### src/rtl/alu_ctrl_pkg.sv
// Shared opcodes, state encoding and counter sizing
// for the ALU sequencer and its opcode decoder.
package alu_ctrl_pkg;

    localparam logic [4:0] OP_LOAD  = 5'b00000;
    localparam logic [4:0] OP_LOADI = 5'b00001;
    localparam logic [4:0] OP_STORE = 5'b00010;
    localparam logic [4:0] OP_ADD   = 5'b00011;
    localparam logic [4:0] OP_ADDI  = 5'b00100;
    localparam logic [4:0] OP_SUB   = 5'b00101;
    localparam logic [4:0] OP_AND   = 5'b00110;
    localparam logic [4:0] OP_OR    = 5'b00111;
    localparam logic [4:0] OP_XOR   = 5'b01000;
    localparam logic [4:0] OP_NOT   = 5'b01001;
    localparam logic [4:0] OP_NEG   = 5'b01010;
    localparam logic [4:0] OP_SHL   = 5'b01011;
    localparam logic [4:0] OP_SHR   = 5'b01100;
    localparam logic [4:0] OP_MUL   = 5'b01111;
    localparam logic [4:0] OP_DIV   = 5'b10000;
    localparam logic [4:0] OP_ROL   = 5'b10001;
    localparam logic [4:0] OP_ROR   = 5'b10010;
    localparam logic [4:0] OP_BR    = 5'b10011;
    localparam logic [4:0] NOP_OP   = 5'b11111;

    localparam int CNT_W = 4;

    typedef logic [CNT_W-1:0] cnt_t;
    typedef logic [CNT_W:0]   cyc_t;

    typedef enum logic [1:0] {
        IDLE,
        SETUP,
        EXEC,
        RESP
    } state_t;

    function automatic logic isLegal(
        input logic [4:0] op
    );
        return (op <= OP_SHR) ||
               ((op >= OP_MUL) && (op <= OP_BR));
    endfunction

endpackage

### src/rtl/alu_op_decode.sv
// Opcode classifier: legality, wide result
// and EXEC latency for one ALU opcode.
module alu_op_decode
    import alu_ctrl_pkg::*;
#(
    parameter int BASE_CYCLES = 1,
    parameter int MUL_CYCLES  = 4,
    parameter int DIV_CYCLES  = 8
) (
    input  logic [4:0]   opcode,
    output logic         legal,
    output logic         wide,
    output logic [CNT_W:0] exec_cycles
);

    // Classify the opcode and pick its latency class
    always_comb begin
        legal       = isLegal(opcode);
        wide        = 1'b0;
        exec_cycles = cyc_t'(BASE_CYCLES);
        unique case (opcode)
            OP_MUL: begin
                wide        = 1'b1;
                exec_cycles = cyc_t'(MUL_CYCLES);
            end
            OP_DIV: begin
                wide        = 1'b1;
                exec_cycles = cyc_t'(DIV_CYCLES);
            end
            default: begin
                wide        = 1'b0;
                exec_cycles = cyc_t'(BASE_CYCLES);
            end
        endcase
    end

endmodule

### src/rtl/alu_sequencer.sv
// Multi-cycle ALU controller: request in, timed
// ALU drive, captured result out over valid/ready.
module alu_sequencer
    import alu_ctrl_pkg::*;
#(
    parameter int BASE_CYCLES = 1,
    parameter int MUL_CYCLES  = 4,
    parameter int DIV_CYCLES  = 8
) (
    input  logic        clock,
    input  logic        reset_n,
    input  logic        req_valid,
    output logic        req_ready,
    input  logic [4:0]  req_op,
    input  logic [31:0] req_a,
    input  logic [31:0] req_b,
    input  logic        req_flag,
    output logic [4:0]  alu_op,
    output logic [31:0] alu_a,
    output logic [31:0] alu_b,
    output logic        alu_flag,
    input  logic [31:0] alu_z_low,
    input  logic [31:0] alu_z_high,
    output logic        rsp_valid,
    input  logic        rsp_ready,
    output logic [31:0] rsp_low,
    output logic [31:0] rsp_high,
    output logic        rsp_wide,
    output logic        rsp_err
);

    state_t     state;
    state_t     nextState;
    logic [4:0] opReg;
    logic [4:0] decOp;
    cnt_t       cnt;
    logic       decLegal;
    logic       decWide;
    cyc_t       decCycles;
    logic       accept;
    logic       divZero;
    logic       goExec;
    logic       done;

    // In IDLE the decoder classifies the incoming
    // request; afterwards it describes the held op.
    assign decOp = (state == IDLE) ? req_op : opReg;

    alu_op_decode #(
        .BASE_CYCLES (BASE_CYCLES),
        .MUL_CYCLES  (MUL_CYCLES),
        .DIV_CYCLES  (DIV_CYCLES)
    ) uDecode (
        .opcode      (decOp),
        .legal       (decLegal),
        .wide        (decWide),
        .exec_cycles (decCycles)
    );

    assign accept  = req_valid && req_ready;
    assign divZero = (req_op == OP_DIV) && (req_b == 32'd0);
    assign goExec  = decLegal && !divZero;
    assign done    = (state == EXEC) && (cnt == '0);

    // State register
    always_ff @(posedge clock or negedge reset_n) begin
        if (!reset_n) begin
            state <= IDLE;
        end else begin
            state <= nextState;
        end
    end

    // Next state and handshake/ALU opcode outputs
    always_comb begin
        nextState = state;
        req_ready = 1'b0;
        rsp_valid = 1'b0;
        alu_op    = NOP_OP;
        unique case (state)
            IDLE: begin
                req_ready = 1'b1;
                if (req_valid) begin
                    nextState = goExec ? SETUP : RESP;
                end
            end
            SETUP: begin
                nextState = EXEC;
            end
            EXEC: begin
                alu_op = opReg;
                if (cnt == '0) begin
                    nextState = RESP;
                end
            end
            RESP: begin
                rsp_valid = 1'b1;
                if (rsp_ready) begin
                    nextState = IDLE;
                end
            end
            default: begin
                nextState = IDLE;
            end
        endcase
    end

    // Operand latch, latency counter and result capture
    always_ff @(posedge clock or negedge reset_n) begin
        if (!reset_n) begin
            opReg    <= NOP_OP;
            alu_a    <= '0;
            alu_b    <= '0;
            alu_flag <= 1'b0;
            cnt      <= '0;
            rsp_low  <= '0;
            rsp_high <= '0;
            rsp_wide <= 1'b0;
            rsp_err  <= 1'b0;
        end else begin
            if (accept) begin
                if (goExec) begin
                    opReg    <= req_op;
                    alu_a    <= req_a;
                    alu_b    <= req_b;
                    alu_flag <= req_flag;
                end else begin
                    rsp_low  <= '0;
                    rsp_high <= divZero ? req_a : '0;
                    rsp_wide <= 1'b0;
                    rsp_err  <= 1'b1;
                end
            end
            if (state == SETUP) begin
                cnt <= cnt_t'(decCycles - cyc_t'(1));
            end else if ((state == EXEC) && (cnt != '0)) begin
                cnt <= cnt - cnt_t'(1);
            end
            // High word of single-word ops is stale
            // in the ALU, so it is zeroed here.
            if (done) begin
                rsp_low  <= alu_z_low;
                rsp_high <= decWide ? alu_z_high : '0;
                rsp_wide <= decWide;
                rsp_err  <= 1'b0;
            end
        end
    end

endmodule

### config.mk
export PLATFORM = ihp-sg13g2
export DESIGN_NAME = alu_sequencer
export DESIGN_NICKNAME = d
export VERILOG_FILES = /design/src/rtl/alu_ctrl_pkg.sv /design/src/rtl/alu_op_decode.sv /design/src/rtl/alu_sequencer.sv
export SDC_FILE = /design/constraint.sdc
export NUM_CORES = 1
export LEC_CHECK = 0
export BUFFER_PORTS_ARGS = -buffer_cell sg13g2_buf_2
export CAP_MARGIN = 5
export CORE_MARGIN = 17
export CORE_UTILIZATION = 54
export CTS_CLUSTER_DIAMETER = 30
export DETAILED_ROUTE_END_ITERATION = 10
export GPL_TIMING_DRIVEN = 0
export PLACE_DENSITY = 0.88
export RECOVER_POWER = 100
export SYNTH_ARGS = -nofsm -noshare
export SYNTH_HDL_FRONTEND = slang
export SYNTH_SLANG_ARGS = --single-unit
### constraint.sdc
create_clock -name clock -period 2.8 [get_ports clock]
set_clock_uncertainty 0.15 [all_clocks]
set_input_delay 0.42 -clock clock [delete_from_list [all_inputs] [get_ports clock]]
set_output_delay 0.42 -clock clock [all_outputs]
set_load 0.01 [all_outputs]
### ihp-sg13g2_excerpts/config.mk
# Excerpt of ihp-sg13g2/config.mk
# The design's config.mk overrides what is set with ?=.
export DONT_USE_CELLS += \
sg13g2_lgcp_1 \
sg13g2_sighold \
sg13g2_slgcp_1 \
sg13g2_dfrbp_2
export CORE_MARGIN ?= 17.5
export PLACE_DENSITY ?= 0.65
export MIN_ROUTING_LAYER    ?= Metal2
export MAX_ROUTING_LAYER    ?= Metal5
### ihp-sg13g2_excerpts/tech.lef
# Excerpt of ihp-sg13g2/lef/sg13g2_tech.lef
LAYER Metal2
  TYPE ROUTING ;
  DIRECTION VERTICAL ;
  PITCH 0.48 ;
  WIDTH 0.20 ;
END Metal2
LAYER Metal3
  TYPE ROUTING ;
  DIRECTION HORIZONTAL ;
  PITCH 0.42 ;
  WIDTH 0.20 ;
END Metal3
LAYER Metal4
  TYPE ROUTING ;
  DIRECTION VERTICAL ;
  PITCH 0.48 ;
  WIDTH 0.20 ;
END Metal4
LAYER Metal5
  TYPE ROUTING ;
  DIRECTION HORIZONTAL ;
  PITCH 0.42 ;
  WIDTH 0.20 ;
END Metal5
# Excerpt of ihp-sg13g2/lef/sg13g2_stdcell.lef
SITE CoreSite
  CLASS CORE ;
  SIZE 0.48 BY 3.78 ;
END CoreSite
### ihp-sg13g2_excerpts/setRC.tcl
# Excerpt of ihp-sg13g2/setRC.tcl
# Resistance in kohm and capacitance in pF, per um of wire. Final timing uses extracted values instead.
set_layer_rc -layer Metal2 -resistance 2.53519E-03 -capacitance 1.69121E-04
set_layer_rc -layer Metal3 -resistance 1.54329E-03 -capacitance 1.82832E-04
set_layer_rc -layer Metal4 -resistance 6.31424E-04 -capacitance 1.66454E-04
set_layer_rc -layer Metal5 -resistance 6.84051E-04 -capacitance 8.57431E-05
set_wire_rc -signal -resistance 2.07259E-03 -capacitance 1.73072E-04
set_wire_rc -clock -resistance 2.48603E-03 -capacitance 1.44812E-04
### ihp-sg13g2_excerpts/cells.lib
/* An excerpt, not the whole library; the values are those that the flow read. Cells: for some kinds
   of gate, the type with the most instances after synthesis (run 1). It also covers part of the
   worst setup path after layout (run 1). Delay tables are given for some arcs of that path, cut to
   the rows and columns near its slews and loads. Where several tables fit an arc's edges, the
   slowest sets its delay; tables that set no delay on this path are left out. Further tables are
   examples, with their first few index points only. Everything else is left out. */
/* ihp-sg13g2/lib/sg13g2_stdcell_typ_1p20V_25C.lib */
library (sg13g2_stdcell_typ_1p20V_25C) {
  delay_model : table_lookup;
  capacitive_load_unit (1,pf);
  leakage_power_unit : "1pW";
  time_unit : "1ns";
  voltage_unit : "1V";
  input_threshold_pct_fall : 50;
  input_threshold_pct_rise : 50;
  nom_temperature : 25;
  nom_voltage : 1.2;
  output_threshold_pct_fall : 50;
  output_threshold_pct_rise : 50;
  slew_lower_threshold_pct_fall : 20;
  slew_lower_threshold_pct_rise : 20;
  slew_upper_threshold_pct_fall : 80;
  slew_upper_threshold_pct_rise : 80;
  operating_conditions (sg13g2_stdcell_typ_1p20V_25C) {
    process : 1;
    temperature : 25;
    voltage : 1.2;
  }
  power_lut_template (POWER_7x7ds1) {
    variable_1 : input_transition_time;
    variable_2 : total_output_net_capacitance;
  }
  lu_table_template (TIMING_DELAY_7x7ds1) {
    variable_1 : input_net_transition;
    variable_2 : total_output_net_capacitance;
  }
  power_lut_template (passive_POWER_7x1ds1) {
    variable_1 : input_transition_time;
  }
  cell (sg13g2_buf_1) {
    area : 7.2576;
    pin (X) {
      direction : "output";
      function : "A";
      timing () {
        related_pin : "A";
        timing_sense : positive_unate;
        timing_type : combinational;
        cell_rise (TIMING_DELAY_7x7ds1) {
          index_1 ("0.0186, 0.0966");
          index_2 ("0.0648, 0.108");
          values ( \
            "0.230819, 0.350969", \
            "0.26469, 0.385024" \
          );
        }
      }
    }
    pin (A) {
      direction : "input";
      capacitance : 0.00226339;
    }
  }
  cell (sg13g2_dfrbpq_1) {
    area : 48.9888;
    cell_leakage_power : 510.516;
    pin (Q) {
      direction : "output";
      function : "IQ";
    }
    pin (CLK) {
      direction : "input";
      capacitance : 0.00276968;
      internal_power () {
        rise_power (passive_POWER_7x1ds1) {
          index_1 ("0.0186, 0.0966, 0.174");
          values ( \
            "0.0110468, 0.0106605, 0.0106869" \
          );
        }
      }
    }
    pin (D) {
      direction : "input";
      capacitance : 0.00141962;
    }
    pin (RESET_B) {
      direction : "input";
      capacitance : 0.00508666;
    }
    ff (IQ,IQN) {
      clear : "RESET_B'";
      clocked_on : "CLK";
      next_state : "D";
    }
  }
  cell (sg13g2_mux2_1) {
    area : 18.144;
    cell_leakage_power : 246.339;
    pin (X) {
      direction : "output";
      function : "(!S*A0)+(S*A1)";
      timing () {
        related_pin : "S";
        timing_sense : negative_unate;
        timing_type : combinational;
        when : "(A0 * !A1)";
        cell_fall (TIMING_DELAY_7x7ds1) {
          index_1 ("0.174, 0.3294, 0.6408");
          index_2 ("0.001, 0.0234");
          values ( \
            "0.193266, 0.259153", \
            "0.223782, 0.289763", \
            "0.268417, 0.334422" \
          );
        }
      }
      internal_power () {
        related_pin : "S";
        rise_power (POWER_7x7ds1) {
          index_1 ("0.0186, 0.0966, 0.174");
          index_2 ("0.001, 0.0234, 0.039");
          values ( \
            "0.00907677, 0.00945737, 0.00948487", \
            "0.00898543, 0.00934673, 0.00940513", \
            "0.00895423, 0.00924473, 0.00930633" \
          );
        }
      }
    }
    pin (A0) {
      direction : "input";
      capacitance : 0.00278055;
    }
    pin (A1) {
      direction : "input";
      capacitance : 0.00288461;
    }
    pin (S) {
      direction : "input";
      capacitance : 0.00505031;
    }
  }
  cell (sg13g2_nand2_2) {
    area : 10.8864;
    pin (Y) {
      direction : "output";
      function : "!(A*B)";
      timing () {
        related_pin : "A";
        timing_sense : negative_unate;
        timing_type : combinational;
        cell_rise (TIMING_DELAY_7x7ds1) {
          index_1 ("0.0966, 0.174");
          index_2 ("0.001, 0.0468");
          values ( \
            "0.0389719, 0.129352", \
            "0.0479238, 0.162963" \
          );
        }
      }
    }
    pin (A) {
      direction : "input";
      capacitance : 0.00559162;
    }
    pin (B) {
      direction : "input";
      capacitance : 0.00571313;
    }
  }
  cell (sg13g2_nor4_1) {
    area : 10.8864;
    pin (Y) {
      direction : "output";
      function : "!(A+B+C+D)";
      timing () {
        related_pin : "A";
        timing_sense : negative_unate;
        timing_type : combinational;
        cell_rise (TIMING_DELAY_7x7ds1) {
          index_1 ("0.0186, 0.0966, 0.174");
          index_2 ("0.001, 0.0234");
          values ( \
            "0.11587, 0.382602", \
            "0.141161, 0.408673", \
            "0.158012, 0.427982" \
          );
        }
      }
    }
    pin (A) {
      direction : "input";
      capacitance : 0.00298675;
    }
    pin (B) {
      direction : "input";
      capacitance : 0.003003;
    }
    pin (C) {
      direction : "input";
      capacitance : 0.00297233;
    }
    pin (D) {
      direction : "input";
      capacitance : 0.00283259;
    }
  }
  cell (sg13g2_o21ai_1) {
    area : 9.072;
    cell_leakage_power : 126.64;
    pin (Y) {
      direction : "output";
      function : "!((A1+A2)*B1)";
    }
    pin (A1) {
      direction : "input";
      capacitance : 0.00337155;
    }
    pin (A2) {
      direction : "input";
      capacitance : 0.0033406;
    }
    pin (B1) {
      direction : "input";
      capacitance : 0.00320963;
    }
  }
}
### Cells and area after synthesis (run 1), for the excerpt's cell types

Cells by type
* dfrbpq_1: number 142, total area 6956.4 µm²
* mux2_1: number 104, total area 1887.0 µm²
* o21ai_1: number 74, total area 671.3 µm²
* nor4_1: number 11, total area 119.8 µm²
* buf_1: number 9, total area 65.3 µm²
* nand2_2: number 1, total area 10.9 µm²
* other types (22): number 226, total area 2023.0 µm²
* all cells: number 567, total area 11733.7 µm²

### Worst setup path after layout (run 1), arc by arc

Extracted parasitics: loads include the wires, and delays are computed at the effective capacitance, not at the whole load.

* path kind: input -> register
* input arrival: 0.4200 ns

Arcs
* buf_1: arc A to X, edge in and out fall to fall, wire delay to the input 0.0000 ns, input transition 0.0001 ns, load capacitance 0.0115 pF, arc delay 0.0707 ns, arrival at the output 0.4907 ns
* nor4_1: arc A to Y, edge in and out fall to rise, wire delay to the input 0.0001 ns, input transition 0.0438 ns, load capacitance 0.0116 pF, arc delay 0.2500 ns, arrival at the output 0.7408 ns
* nand4_1: arc D to Y, edge in and out rise to fall, wire delay to the input 0.0003 ns, input transition 0.2435 ns, load capacitance 0.0099 pF, arc delay 0.2147 ns, arrival at the output 0.9558 ns
* nor4_1: arc A to Y, edge in and out fall to rise, wire delay to the input 0.0002 ns, input transition 0.1571 ns, load capacitance 0.0056 pF, arc delay 0.2093 ns, arrival at the output 1.1652 ns
* buf_2: arc A to X, edge in and out rise to rise, wire delay to the input 0.0001 ns, input transition 0.1566 ns, load capacitance 0.0553 pF, arc delay 0.1958 ns, arrival at the output 1.3611 ns
* a221oi_1: arc A2 to Y, edge in and out rise to fall, wire delay to the input 0.0008 ns, input transition 0.1200 ns, load capacitance 0.0154 pF, arc delay 0.1643 ns, arrival at the output 1.5262 ns
* nand2_2: arc A to Y, edge in and out fall to rise, wire delay to the input 0.0004 ns, input transition 0.1350 ns, load capacitance 0.0117 pF, arc delay 0.0675 ns, arrival at the output 1.5940 ns
* buf_8: arc A to X, edge in and out rise to rise, wire delay to the input 0.0000 ns, input transition 0.0528 ns, load capacitance 0.0198 pF, arc delay 0.0798 ns, arrival at the output 1.6739 ns
* buf_1: arc A to X, edge in and out rise to rise, wire delay to the input 0.0000 ns, input transition 0.0246 ns, load capacitance 0.0838 pF, arc delay 0.2857 ns, arrival at the output 1.9596 ns
* buf_16: arc A to X, edge in and out rise to rise, wire delay to the input 0.0006 ns, input transition 0.3436 ns, load capacitance 0.0129 pF, arc delay 0.1584 ns, arrival at the output 2.1186 ns
* buf_1: arc A to X, edge in and out rise to rise, wire delay to the input 0.0001 ns, input transition 0.0330 ns, load capacitance 0.0744 pF, arc delay 0.2620 ns, arrival at the output 2.3807 ns
* mux2_1: arc S to X, edge in and out rise to fall, wire delay to the input 0.0027 ns, input transition 0.3064 ns, load capacitance 0.0059 pF, arc delay 0.2336 ns, arrival at the output 2.6170 ns

* arrival: 2.6170 ns
* required time: 2.8854 ns
* slack: 0.2684 ns

==> results of run 1 <==
synthesized netlist by cell type (all sizes together):
library cell | number | area (um2)
dfrbpq | 142 | 6960
mux2 | 104 | 1890
inv | 75 | 410
o21ai | 74 | 671
nand2 | 46 | 337
nand3 | 36 | 327
buf | 34 | 595
nor4 | 11 | 120
nor2 | 10 | 76.2
and2 | 9 | 81.6
a21oi | 5 | 45.4
nand2b | 4 | 36.3
nand4 | 3 | 32.7
or2 | 3 | 27.2
a221oi | 2 | 29.0
and4 | 2 | 29.0
nor2b | 2 | 18.1
nor3 | 2 | 18.1
a22oi | 1 | 10.8
and3 | 1 | 12.7
nand3b | 1 | 12.7
through the flow:
stage	instances	instance area (um2)	hold slack, ps	setup TNS (ps)
after floorplan	567	11700	104	0
after global placement	842	14200	120	0
after detailed placement	896	14600	127	-422
after CTS	959	16200	57.1	0
after global routing	959	15700	51.3	0
final	959	15700	73.0	0
registers in the layout, indices dropped and copies added, names as in the netlist:
name	count
rsp_err	1
opReg	5
cnt	4
rsp_low	32
alu_a	32
alu_b	32
alu_flag	1
rsp_wide	1
state	2
rsp_high	32
worst max-delay path by stage:
stage,from,endpoint,depth (start not counted)
floorplan,req_b[5],rsp_high[14]$_DFFE_PN0P_,9
global placement,reset_n,rsp_low[18]$_DFFE_PN0P_,1
detailed placement,req_b[5],rsp_high[26]$_DFFE_PN0P_,12
CTS,req_b[5],rsp_high[26]$_DFFE_PN0P_,12
global route,req_b[5],rsp_high[26]$_DFFE_PN0P_,12
finish,req_b[5],rsp_high[26]$_DFFE_PN0P_,12
cells by family after synthesis:
| group | after synthesis | synth area share, % |
|---|---|---|
| buffers and inverters | 109 | 8.57 |
| AOI/OAI and AO/OA | 82 | 6.45 |
| muxes | 104 | 16.1 |
| and+or+nand+nor | 130 | 9.62 |
| DFF | 142 | 59.3 |
metal layers:
| metal | GRT usage, % | part of all wire (%) | vias to the layer above |
|---|---|---|---|
| Metal3 | 20.5 | 46 | 128 |
| Metal1 | - | - | 2799 |
| Metal4 | 0.300 | 2.5 | 0 |
| Metal2 | 31.6 | 51 | 2714 |
| Metal5 | 0 | 0 | - |
worst reg2reg max path, stage by stage, from the launching register on:
cell and delay, ps:
dfrbpq_1 230, or2_1 120, buf_8 70, buf_1 150
inv_1 130, and2_1 130, and2_1 80, a221oi_1 240
nand2_2 110, buf_8 100, buf_1 240, buf_16 150
buf_1 220, mux2_1 200
cells in the final DEF, fill, tap and decap left out:
| master | count |
|---|---|
| buf_1 | 218 |
| dfrbpq_1 | 142 |
| buf_2 | 138 |
| mux2_1 | 104 |
| inv_1 | 89 |
| o21ai_1 | 74 |
| nand2_1 | 45 |
| buf_8 | 36 |
| nand3_1 | 36 |
| buf_16 | 18 |
| nor4_1 | 11 |
| and2_1 | 9 |
| nor2_1 | 9 |
| a21oi_1 | 5 |
| nand2b_1 | 4 |
| or2_1 | 3 |
| nand4_1 | 3 |
| nor3_1 | 2 |
| and4_1 | 2 |
| a221oi_1 | 2 |
| nor2b_1 | 2 |
| dlygate4sd2_1 | 1 |
| nor2_2 | 1 |
| nand3b_1 | 1 |
| buf_4 | 1 |
| nand2_2 | 1 |
| and3_1 | 1 |
| a22oi_1 | 1 |
report_power, final:
part,internal (mW),switching [mW]
Sequential,3.55,0.203
Clock,1.71,0.781
Combinational,0.778,0.868
layout make-up:
type                    instances  area, um2  area share [%]
plain buffers                  34        390            2.48
multi-input cells             316       3770            24.0
inverters                      75        408            2.59
flip-flops and latches        142       6960            44.2
repair buffers                329       2630            16.7
clock buffers                  49       1500            9.56
clock inverters                14       76.2           0.484
==> results.md, run 1 <==
- Status: complete, but fails checks
- Failing checks: max-fanout violations
- Crit Path Class: in2reg
- Vias per cell: 5.88
- Metal3 Wirelength: 14.7 mm
- Unrepaired setup endpoints after global routing: false
- CTS Sinks: 142
- Worst reg2reg path startpoint: state[0]$_DFFE_PN0P_
- Slew Limit Headroom: 86.0%
- Initial antenna violation count: 0
- Worst hold start: rsp_ready
- Final WS setup: 268 ps
- DR iter-0 viols: 441
- Layout Nets: 1085
- # DRC: 0
- Buf/Inv on CP: 6
- WP data required: 2890 ps
- Finished Core Util: 74.6%
- Io pins: 276
- Postcts setup bufs: 0
- Clock network latency to the later pin of the worst-skew pair: 360 ps
- Tightest Pin Transition: 351 ps
- Num CTS Buffers: 49
- Total gr overflow: 0
- Total Wirelength: 31.8 mm
- Fill cell count: 905
- Clk slew on worst S/H paths: 30 ps
- Worst path most repeated cell: buf_1
- Largest net degree at the start of global routing: 17
- Core Rows: 38
- Clock Tree Root: buf_8
- Fin. Hold Viols: 0
- Initial core utilization: 55.6%
- I/O Buffers: 275
- Vias in the first global route: 5952
- H-tree depth: 5
- Part of the Yosys area used for sequential elements: 59.3%
- Setup violators final: 0
- Pwr/cell area: 501 mW/mm2
- CTS tree: done
- Hold Path Class: in2reg
- WP data arrival: 2620 ps
- Syn_nets: 705
- Placement Setup Slack: -74.4 ps
- Reg2reg end: rsp_high[26]$_DFFE_PN0P_
- Die area: 0.0329 mm2
- Synth cell types: 28
- FF-to-FF path depth: 13
- # Taps: 0
- Fraction of layout cells with a size suffix above 1: 20.3%
- Post-DRT Antenna Nets: 0
- Synth Instances: 567
- CP startpoint kind: input port
- CP max FO: 8
- CP max-delay cell: buf_1
- R2R Setup Slk: 360 ps
- Area Growth Syn to Fin: 34.2%
- Wire per inst: 33.1 um
- Detail Placement HPWL: 24.5 mm
- Cell family with the largest share of critical-path delay: buffers and inverters
- Min-Delay Path Depth: 2
- Synthesized area: 0.0117 mm2
- Fin crit period: 2530 ps
- Die width: 181 um
- All-Layer GR Usage: 12.8%
- Period utilisation layout: 90.4%
- Fmax: 395 MHz
- Final RePlAce weighted congestion: 0.599
- Worst-path cell chain: buf_1 > nor4_1 > nand4_1 > nor4_1 > buf_2 > a221oi_1 > nand2_2 > buf_8 > buf_1 > buf_16 > buf_1 > mux2_1
- Worst path max stage delay: 290 ps
- First-pass GRT wire length: 47.6 mm
- Pins Over Slew Limit: 0
- Cts hold-fix bufs: 0
- Post-route total power: 7.89 mW
- Vias: 5641
- Routed Metal2 length: 16.3 mm
- Die height: 181 um
- Yosys Warn Count: 1
- Core area: 0.0211 mm2
- Metal4 wire length: 799 um
- N_diodes: 0
- Worst hold endpoint: state[0]$_DFFE_PN0P_
- # resized after CTS: 0
- Max-fanout violation count: 1
- Leak pwr: 463 nW
- Number of synthesized register bits: 142
- DR pass1 iterations: 5
- Max Root-Sink Buffers: 3
- Synth Area per Inst: 20.7 um2
- Max-Cap Viols: 0
- CP endpoint kind: flop
- Maximum VDD drop: 6320 uV
Note: power is estimated with default switching activity, not from simulation.
==> run 2, diff against run 1 <==
Clock period 2.8 ns to 3 ns, I/O delays scaled along.
==> run 2 against run 1 <==
Effect of this change:
- the flow still finishes with violations (max-fanout violations)
- worst hold slack better by 31 ps
- clock-buffer cell count unchanged
- global-route usage unchanged
- sequential power down 6.9%
- critical endpoint unchanged
- highest routed layer unchanged
==> results.md, run 2 (synthesis gave the netlist of run 1 again) <==
- Fin crit period: 2650 ps
- Fraction of layout cells with a size suffix above 1: 20.1% (-0.21 points)
- Period utilisation layout: 88.4%
- Hold Path Class: in2reg
- Hold Slack: 104 ps (+31.1 ps)
- All-Layer GR Usage: 12.8% (unchanged)
- Wire per inst: 33.1 um (about the same)
- WP data required: 3090 ps (+200 ps)
- # resized after CTS: 0 (unchanged)
- CP max-delay cell: buf_1
- Clock Tree Root: buf_8
- Postcts setup bufs: 0 (unchanged)
- Max Root-Sink Buffers: 3 (unchanged)
- Fin. Hold Viols: 0 (unchanged)
- Final RePlAce weighted congestion: 0.599 (unchanged)
- # Taps: 0 (unchanged)
- DR pass1 iterations: 4 (-1)
- Die height: 181 um (unchanged)
- Largest net degree at the start of global routing: 17 (unchanged)
- CTS tree: done
- Total Neg Setup Slack: 0 ps (unchanged)
- WP data arrival: 2740 ps (+120 ps)
- Buf/Inv on CP: 6 (unchanged)
- Vias: 5664 (+0.41%)
- I/O Buffers: 275 (unchanged)
- Cts hold-fix bufs: 0 (unchanged)
- Io pins: 276 (unchanged)
- Core area: 0.0211 mm2 (unchanged)
- Leak pwr: 463 nW (about the same)
- Vias in the first global route: 5952 (unchanged)
- DR iter-0 viols: 454 (+2.9%)
- Maximum VDD drop: 5900 uV (-6.5%)
- N_diodes: 0 (unchanged)
- Detail Placement HPWL: 24.5 mm (unchanged)
- Slew Limit Headroom: 86.1% (+0.10 points)
- Clock network latency to the later pin of the worst-skew pair: 360 ps (about the same)
- H-tree depth: 5 (unchanged)
- Initial antenna violation count: 0 (unchanged)
- Fmax: 377 MHz
- Pwr/cell area: 468 mW/mm2 (-6.7%)
- Total Wirelength: 31.8 mm (about the same)
- Core Rows: 38 (unchanged)
- Max-fanout violation count: 1 (unchanged)
- Max-Cap Viols: 0 (unchanged)
- Clk slew on worst S/H paths: 30 ps (about the same)
- Die area: 0.0329 mm2 (unchanged)
- Cell family with the largest share of critical-path delay: buffers and inverters
- # DRC: 0 (unchanged)
- Setup violators final: 0 (unchanged)
- Layout Nets: 1085 (unchanged)
- CP startpoint kind: input port
- CTS Sinks: 142 (unchanged)
- Unrepaired setup endpoints after global routing: false
- Pins Over Slew Limit: 0 (unchanged)
- Post-DRT Antenna Nets: 0 (unchanged)
- Num CTS Buffers: 49 (unchanged)
- Fill cell count: 906 (+0.11%)
- CP max FO: 8 (unchanged)
- Area Growth Syn to Fin: 34.1% (about the same)
- Failing checks: max-fanout violations
- Vias per cell: 5.91 (+0.41%)
- Most common cell after layout, fill and taps aside: buf_1
- CP endpoint kind: flop
- Worst-path cell chain: buf_1 > nor4_1 > nand4_1 > nor4_1 > buf_1 > a221oi_1 > nand2_2 > buf_8 > buf_1 > buf_16 > buf_1 > mux2_1
- First-pass GRT wire length: 47.6 mm (unchanged)
- Most frequent cells in the layout: buf_1 (219), dfrbpq_1 (142), buf_2 (137)
- Crit Path Class: in2reg
- Tightest Pin Transition: 349 ps (-2.63 ps)
- Initial core utilization: 55.6% (unchanged)
- Worst path max stage delay: 290 ps (about the same)
- Die width: 181 um (unchanged)
- Worst path most repeated cell: buf_1
- Total gr overflow: 0 (unchanged)
- Status: complete, but fails checks
[run 2: changes by cell type in the layout (fill, tap and decap cells not counted)]
cell,delta
nor2_2,-1
buf_2,-1
nor2_1,+1
buf_1,+1
[run 2: report_power, final]
group	total [mW]	switching (mW)	internal (mW)
registers	3.50	0.189	3.32
logic	1.53	0.809	0.725
clock network	2.32	0.729	1.59
total	7.36	1.73	5.63
[run 2: final timing paths]
| kind | startpoint | to | slack, ps | cells after the start |
|---|---|---|---|---|
| min in group asynchronous | reset_n | opReg[1]$_DFFE_PN1P_ | 350 | 2 |
| min | alu_z_low[2] | rsp_low[2]$_DFFE_PN0P_ | 100 | 3 |
| min reg2reg | cnt[3]$_DFFE_PN0P_ | cnt[3]$_DFFE_PN0P_ | 130 | 1 |
| max in group asynchronous | reset_n | rsp_low[18]$_DFFE_PN0P_ | 1740 | 4 |
| max reg2reg | state[1]$_DFFE_PN0P_ | rsp_high[26]$_DFFE_PN0P_ | 470 | 12 |
| max | req_b[5] | rsp_high[26]$_DFFE_PN0P_ | 350 | 12 |
[run 2: per-stage QoR]
| stage | instance area [um2] | worst slack, ps | instances | util (%) | total power, mW |
|---|---|---|---|---|---|
| after floorplan | 11700 | 1230 | 567 | - | 4.42 |
| after global placement | 14200 | 460 | 842 | 67.4 | 5.08 |
| after detailed placement | 14600 | 95.6 | 896 | 69.3 | 5.19 |
| after CTS | 16200 | 380 | 959 | 76.8 | 7.52 |
| after global routing | 15700 | 229 | 959 | 74.6 | 7.62 |
| final | 15700 | 348 | 959 | 74.6 | 7.36 |
[run 2: area by class of cell]
cell class | instances | area (um2) | area share [%]
flip-flops and latches | 142 | 6960 | 44.2
inverters | 75 | 408 | 2.59
repair buffers | 329 | 2630 | 16.7
multi-input cells | 316 | 3770 | 23.9
clock inverters | 14 | 76.2 | 0.484
plain buffers | 34 | 388 | 2.47
clock buffers | 49 | 1500 | 9.56
[run 2: tightest hold or removal path, delay by kind of cell]
kind            cells  cell delay, ps
compound gates      1              40
simple gates        1              30
buf+inv             1              60
[run 2: metal layers]
metal / up-vias / track usage [%] / routed length, um
Metal5: - / 0 / 0
Metal2: 2730 / 31.6 / 16300
Metal4: 0 / 0.300 / 787
Metal1: 2799 / - / -
Metal3: 135 / 20.5 / 14700
==> run 3, diff against run 2 <==
Settings changed: SYNTH_HIERARCHICAL set to 1.
==> run 3 against run 2 <==
Effect of this change:
- the flow still finishes with violations (max-fanout violations)
- power increased by 6.4%
- flip-flop and latch count unchanged
- clock-buffer cell count unchanged
- via count increased by 1.8%
==> results.md, run 3 <==
- Synth Instances: 582 (+2.6%)
- Unrepaired setup endpoints after global routing: false
- WP data arrival: 2860 ps (+120 ps)
- Status: complete, but fails checks
- Io pins: 276 (unchanged)
- Worst path most repeated cell: buf_1
- CTS tree: done
- Slew Limit Headroom: 87.4% (+1.3 points)
- Maximum VDD drop: 10900 uV (+85%)
- Die height: 182 um (+0.45%)
- Max Root-Sink Buffers: 3 (unchanged)
- Buf/Inv on CP: 9 (+3)
- Metal3 Use GR: 21.6% (+1.1 points)
- Fill cell count: 889 (-1.9%)
- Fin. Hold Viols: 0 (unchanged)
- Worst-path cell chain: buf_2 > nor2_1 > buf_1 > buf_1 > nand2_1 > o21ai_1 > xor2_1 > a21o_1 > a22oi_1 > inv_1 > a21oi_1 > o21ai_1 > buf_1 > buf_16 > buf_2 > buf_1 > buf_1 > mux2_1
- Synthesized area: 0.0119 mm2 (+1.1%)
- Crit Path Class: reg2reg
- Final Cell Area: 0.0159 mm2 (+1.2%)
- Yosys Warn Count: 4 (+3)
- Detail Placement HPWL: 24.5 mm (-0.14%)
- Final RePlAce weighted congestion: 0.607 (+1.4%)
- Fmax: 361 MHz (-4.1%)
- Syn_nets: 720 (+2.1%)
- Post-DRT Antenna Nets: 0 (unchanged)
- DR iter-0 viols: 362 (-20%)
- Synth Area per Inst: 20.4 um2 (-1.5%)
- Grt Metal2 use: 29.5% (-2.1 points)
- Hold Path Class: in2reg
- Total Wirelength: 31.8 mm (about the same)
- Period utilisation layout: 92.2% (+3.8 points)
- Cell family with the largest share of critical-path delay: buffers and inverters
- Setup violators final: 0 (unchanged)
- Max-fanout violation count: 1 (unchanged)
- # DRC: 0 (unchanged)
- Pins Over Slew Limit: 0 (unchanged)
- GRT Max-Usage Layer: Metal2
- Initial core utilization: 55.9% (+0.25 points)
- # resized after CTS: 0 (unchanged)
- Clock Tree Root: buf_8
- First-pass GRT wire length: 46.8 mm (-1.7%)
- Postcts setup bufs: 0 (unchanged)
- WP data required: 3090 ps (about the same)
- CP startpoint kind: flop
- Vias in the first global route: 5929 (-0.39%)
- CP max-delay cell: buf_1
- Wire per inst: 32.5 um (-2.0%)
- Total gr overflow: 0 (unchanged)
- Total Neg Setup Slack: 0 ps (unchanged)
- # Taps: 0 (unchanged)
- Most frequent cells in the layout: buf_1 (229), buf_2 (143), dfrbpq_1 (142)
- CP endpoint kind: flop
- Placed Area: 0.0148 mm2 (+1.1%)
- Die width: 182 um (+0.45%)
- Leak pwr: 460 nW (-0.55%)
- All-Layer GR Usage: 12.6% (-0.21 points)
- CP max FO: 8 (unchanged)
- Fraction of layout cells with a size suffix above 1: 20.4% (+0.32 points)
- Die area: 0.0332 mm2 (+0.90%)
- I/O Buffers: 275 (unchanged)
- N_diodes: 0 (unchanged)
- Initial antenna violation count: 0 (unchanged)
- Worst path max stage delay: 270 ps (-20 ps)
- Fin crit period: 2770 ps (+114 ps)
- Core Rows: 38 (unchanged)
- Cts hold-fix bufs: 0 (unchanged)
- H-tree depth: 5 (unchanged)
- Failing checks: max-fanout violations
- Vias: 5767 (+1.8%)
- CTS Sinks: 142 (unchanged)
- Core area: 0.0212 mm2 (+0.65%)
- Clock network latency to the later pin of the worst-skew pair: 360 ps (about the same)
- DR pass1 iterations: 4 (unchanged)
- Max-Cap Viols: 0 (unchanged)
- Metal4 usage: 0% (-0.30 points)
- Most common cell after layout, fill and taps aside: buf_1
- Vias per cell: 5.90 (-0.16%)
- Clk slew on worst S/H paths: 20 ps (about the same)
- Num CTS Buffers: 49 (unchanged)
- Pwr/cell area: 492 mW/mm2 (+5.1%)
- Tightest Pin Transition: 315 ps (-33.6 ps)
- Largest net degree at the start of global routing: 17 (unchanged)
- Area Growth Syn to Fin: 34.2% (about the same)
- Layout Nets: 1104 (+1.8%)
run 3: per-layer routing:
metal | routed length (um) | up-vias
Metal2 | 15300 | 2749
Metal1 | - | 2875
Metal5 | 54 | -
Metal3 | 15700 | 137
Metal4 | 644 | 6
run 3: area by class of cell:
type / count / area [um2] / area share (%)
tie cells: 1 / 7.26 / 0.0456
flip-flops and latches: 142 / 6960 / 43.7
plain buffers: 41 / 352 / 2.21
clock inverters: 14 / 76.2 / 0.479
repair buffers: 333 / 2670 / 16.8
inverters: 41 / 223 / 1.40
multi-input cells: 357 / 4140 / 26.0
clock buffers: 49 / 1500 / 9.45
run 3: metrics by stage:
stage,power (mW),worst slack (ps),util (%),instances,hold WS [ps]
global route,8.11,58.7,75.0,978,74.5
finish,7.83,233,75.0,978,90.5
CTS,8.07,82.3,77.0,978,72.8
floorplan,4.85,1100,-,582,151
detailed placement,5.76,110,69.6,915,140
global placement,5.64,457,67.6,857,137
run 3: report_power, final:
group | total, mW | switching, mW | internal [mW]
Sequential | 3.74 | 0.235 | 3.51
Clock | 2.29 | 0.700 | 1.59
Combinational | 1.80 | 0.975 | 0.821
run 3: worst paths after layout:
kind	start	to	slack [ps]	cells past startpoint
max reg2reg	state[1]$_DFFE_PN0P_	rsp_high[21]$_DFFE_PN0P_	230	18
max	state[1]$_DFFE_PN0P_	rsp_high[21]$_DFFE_PN0P_	230	18
max in group asynchronous	reset_n	rsp_low[8]$_DFFE_PN0P_	1670	5
min reg2reg	rsp_low[19]$_DFFE_PN0P_	rsp_low[19]$_DFFE_PN0P_	150	2
min in group asynchronous	reset_n	rsp_high[23]$_DFFE_PN0P_	270	2
min	rsp_ready	state[1]$_DFFE_PN0P_	90	2
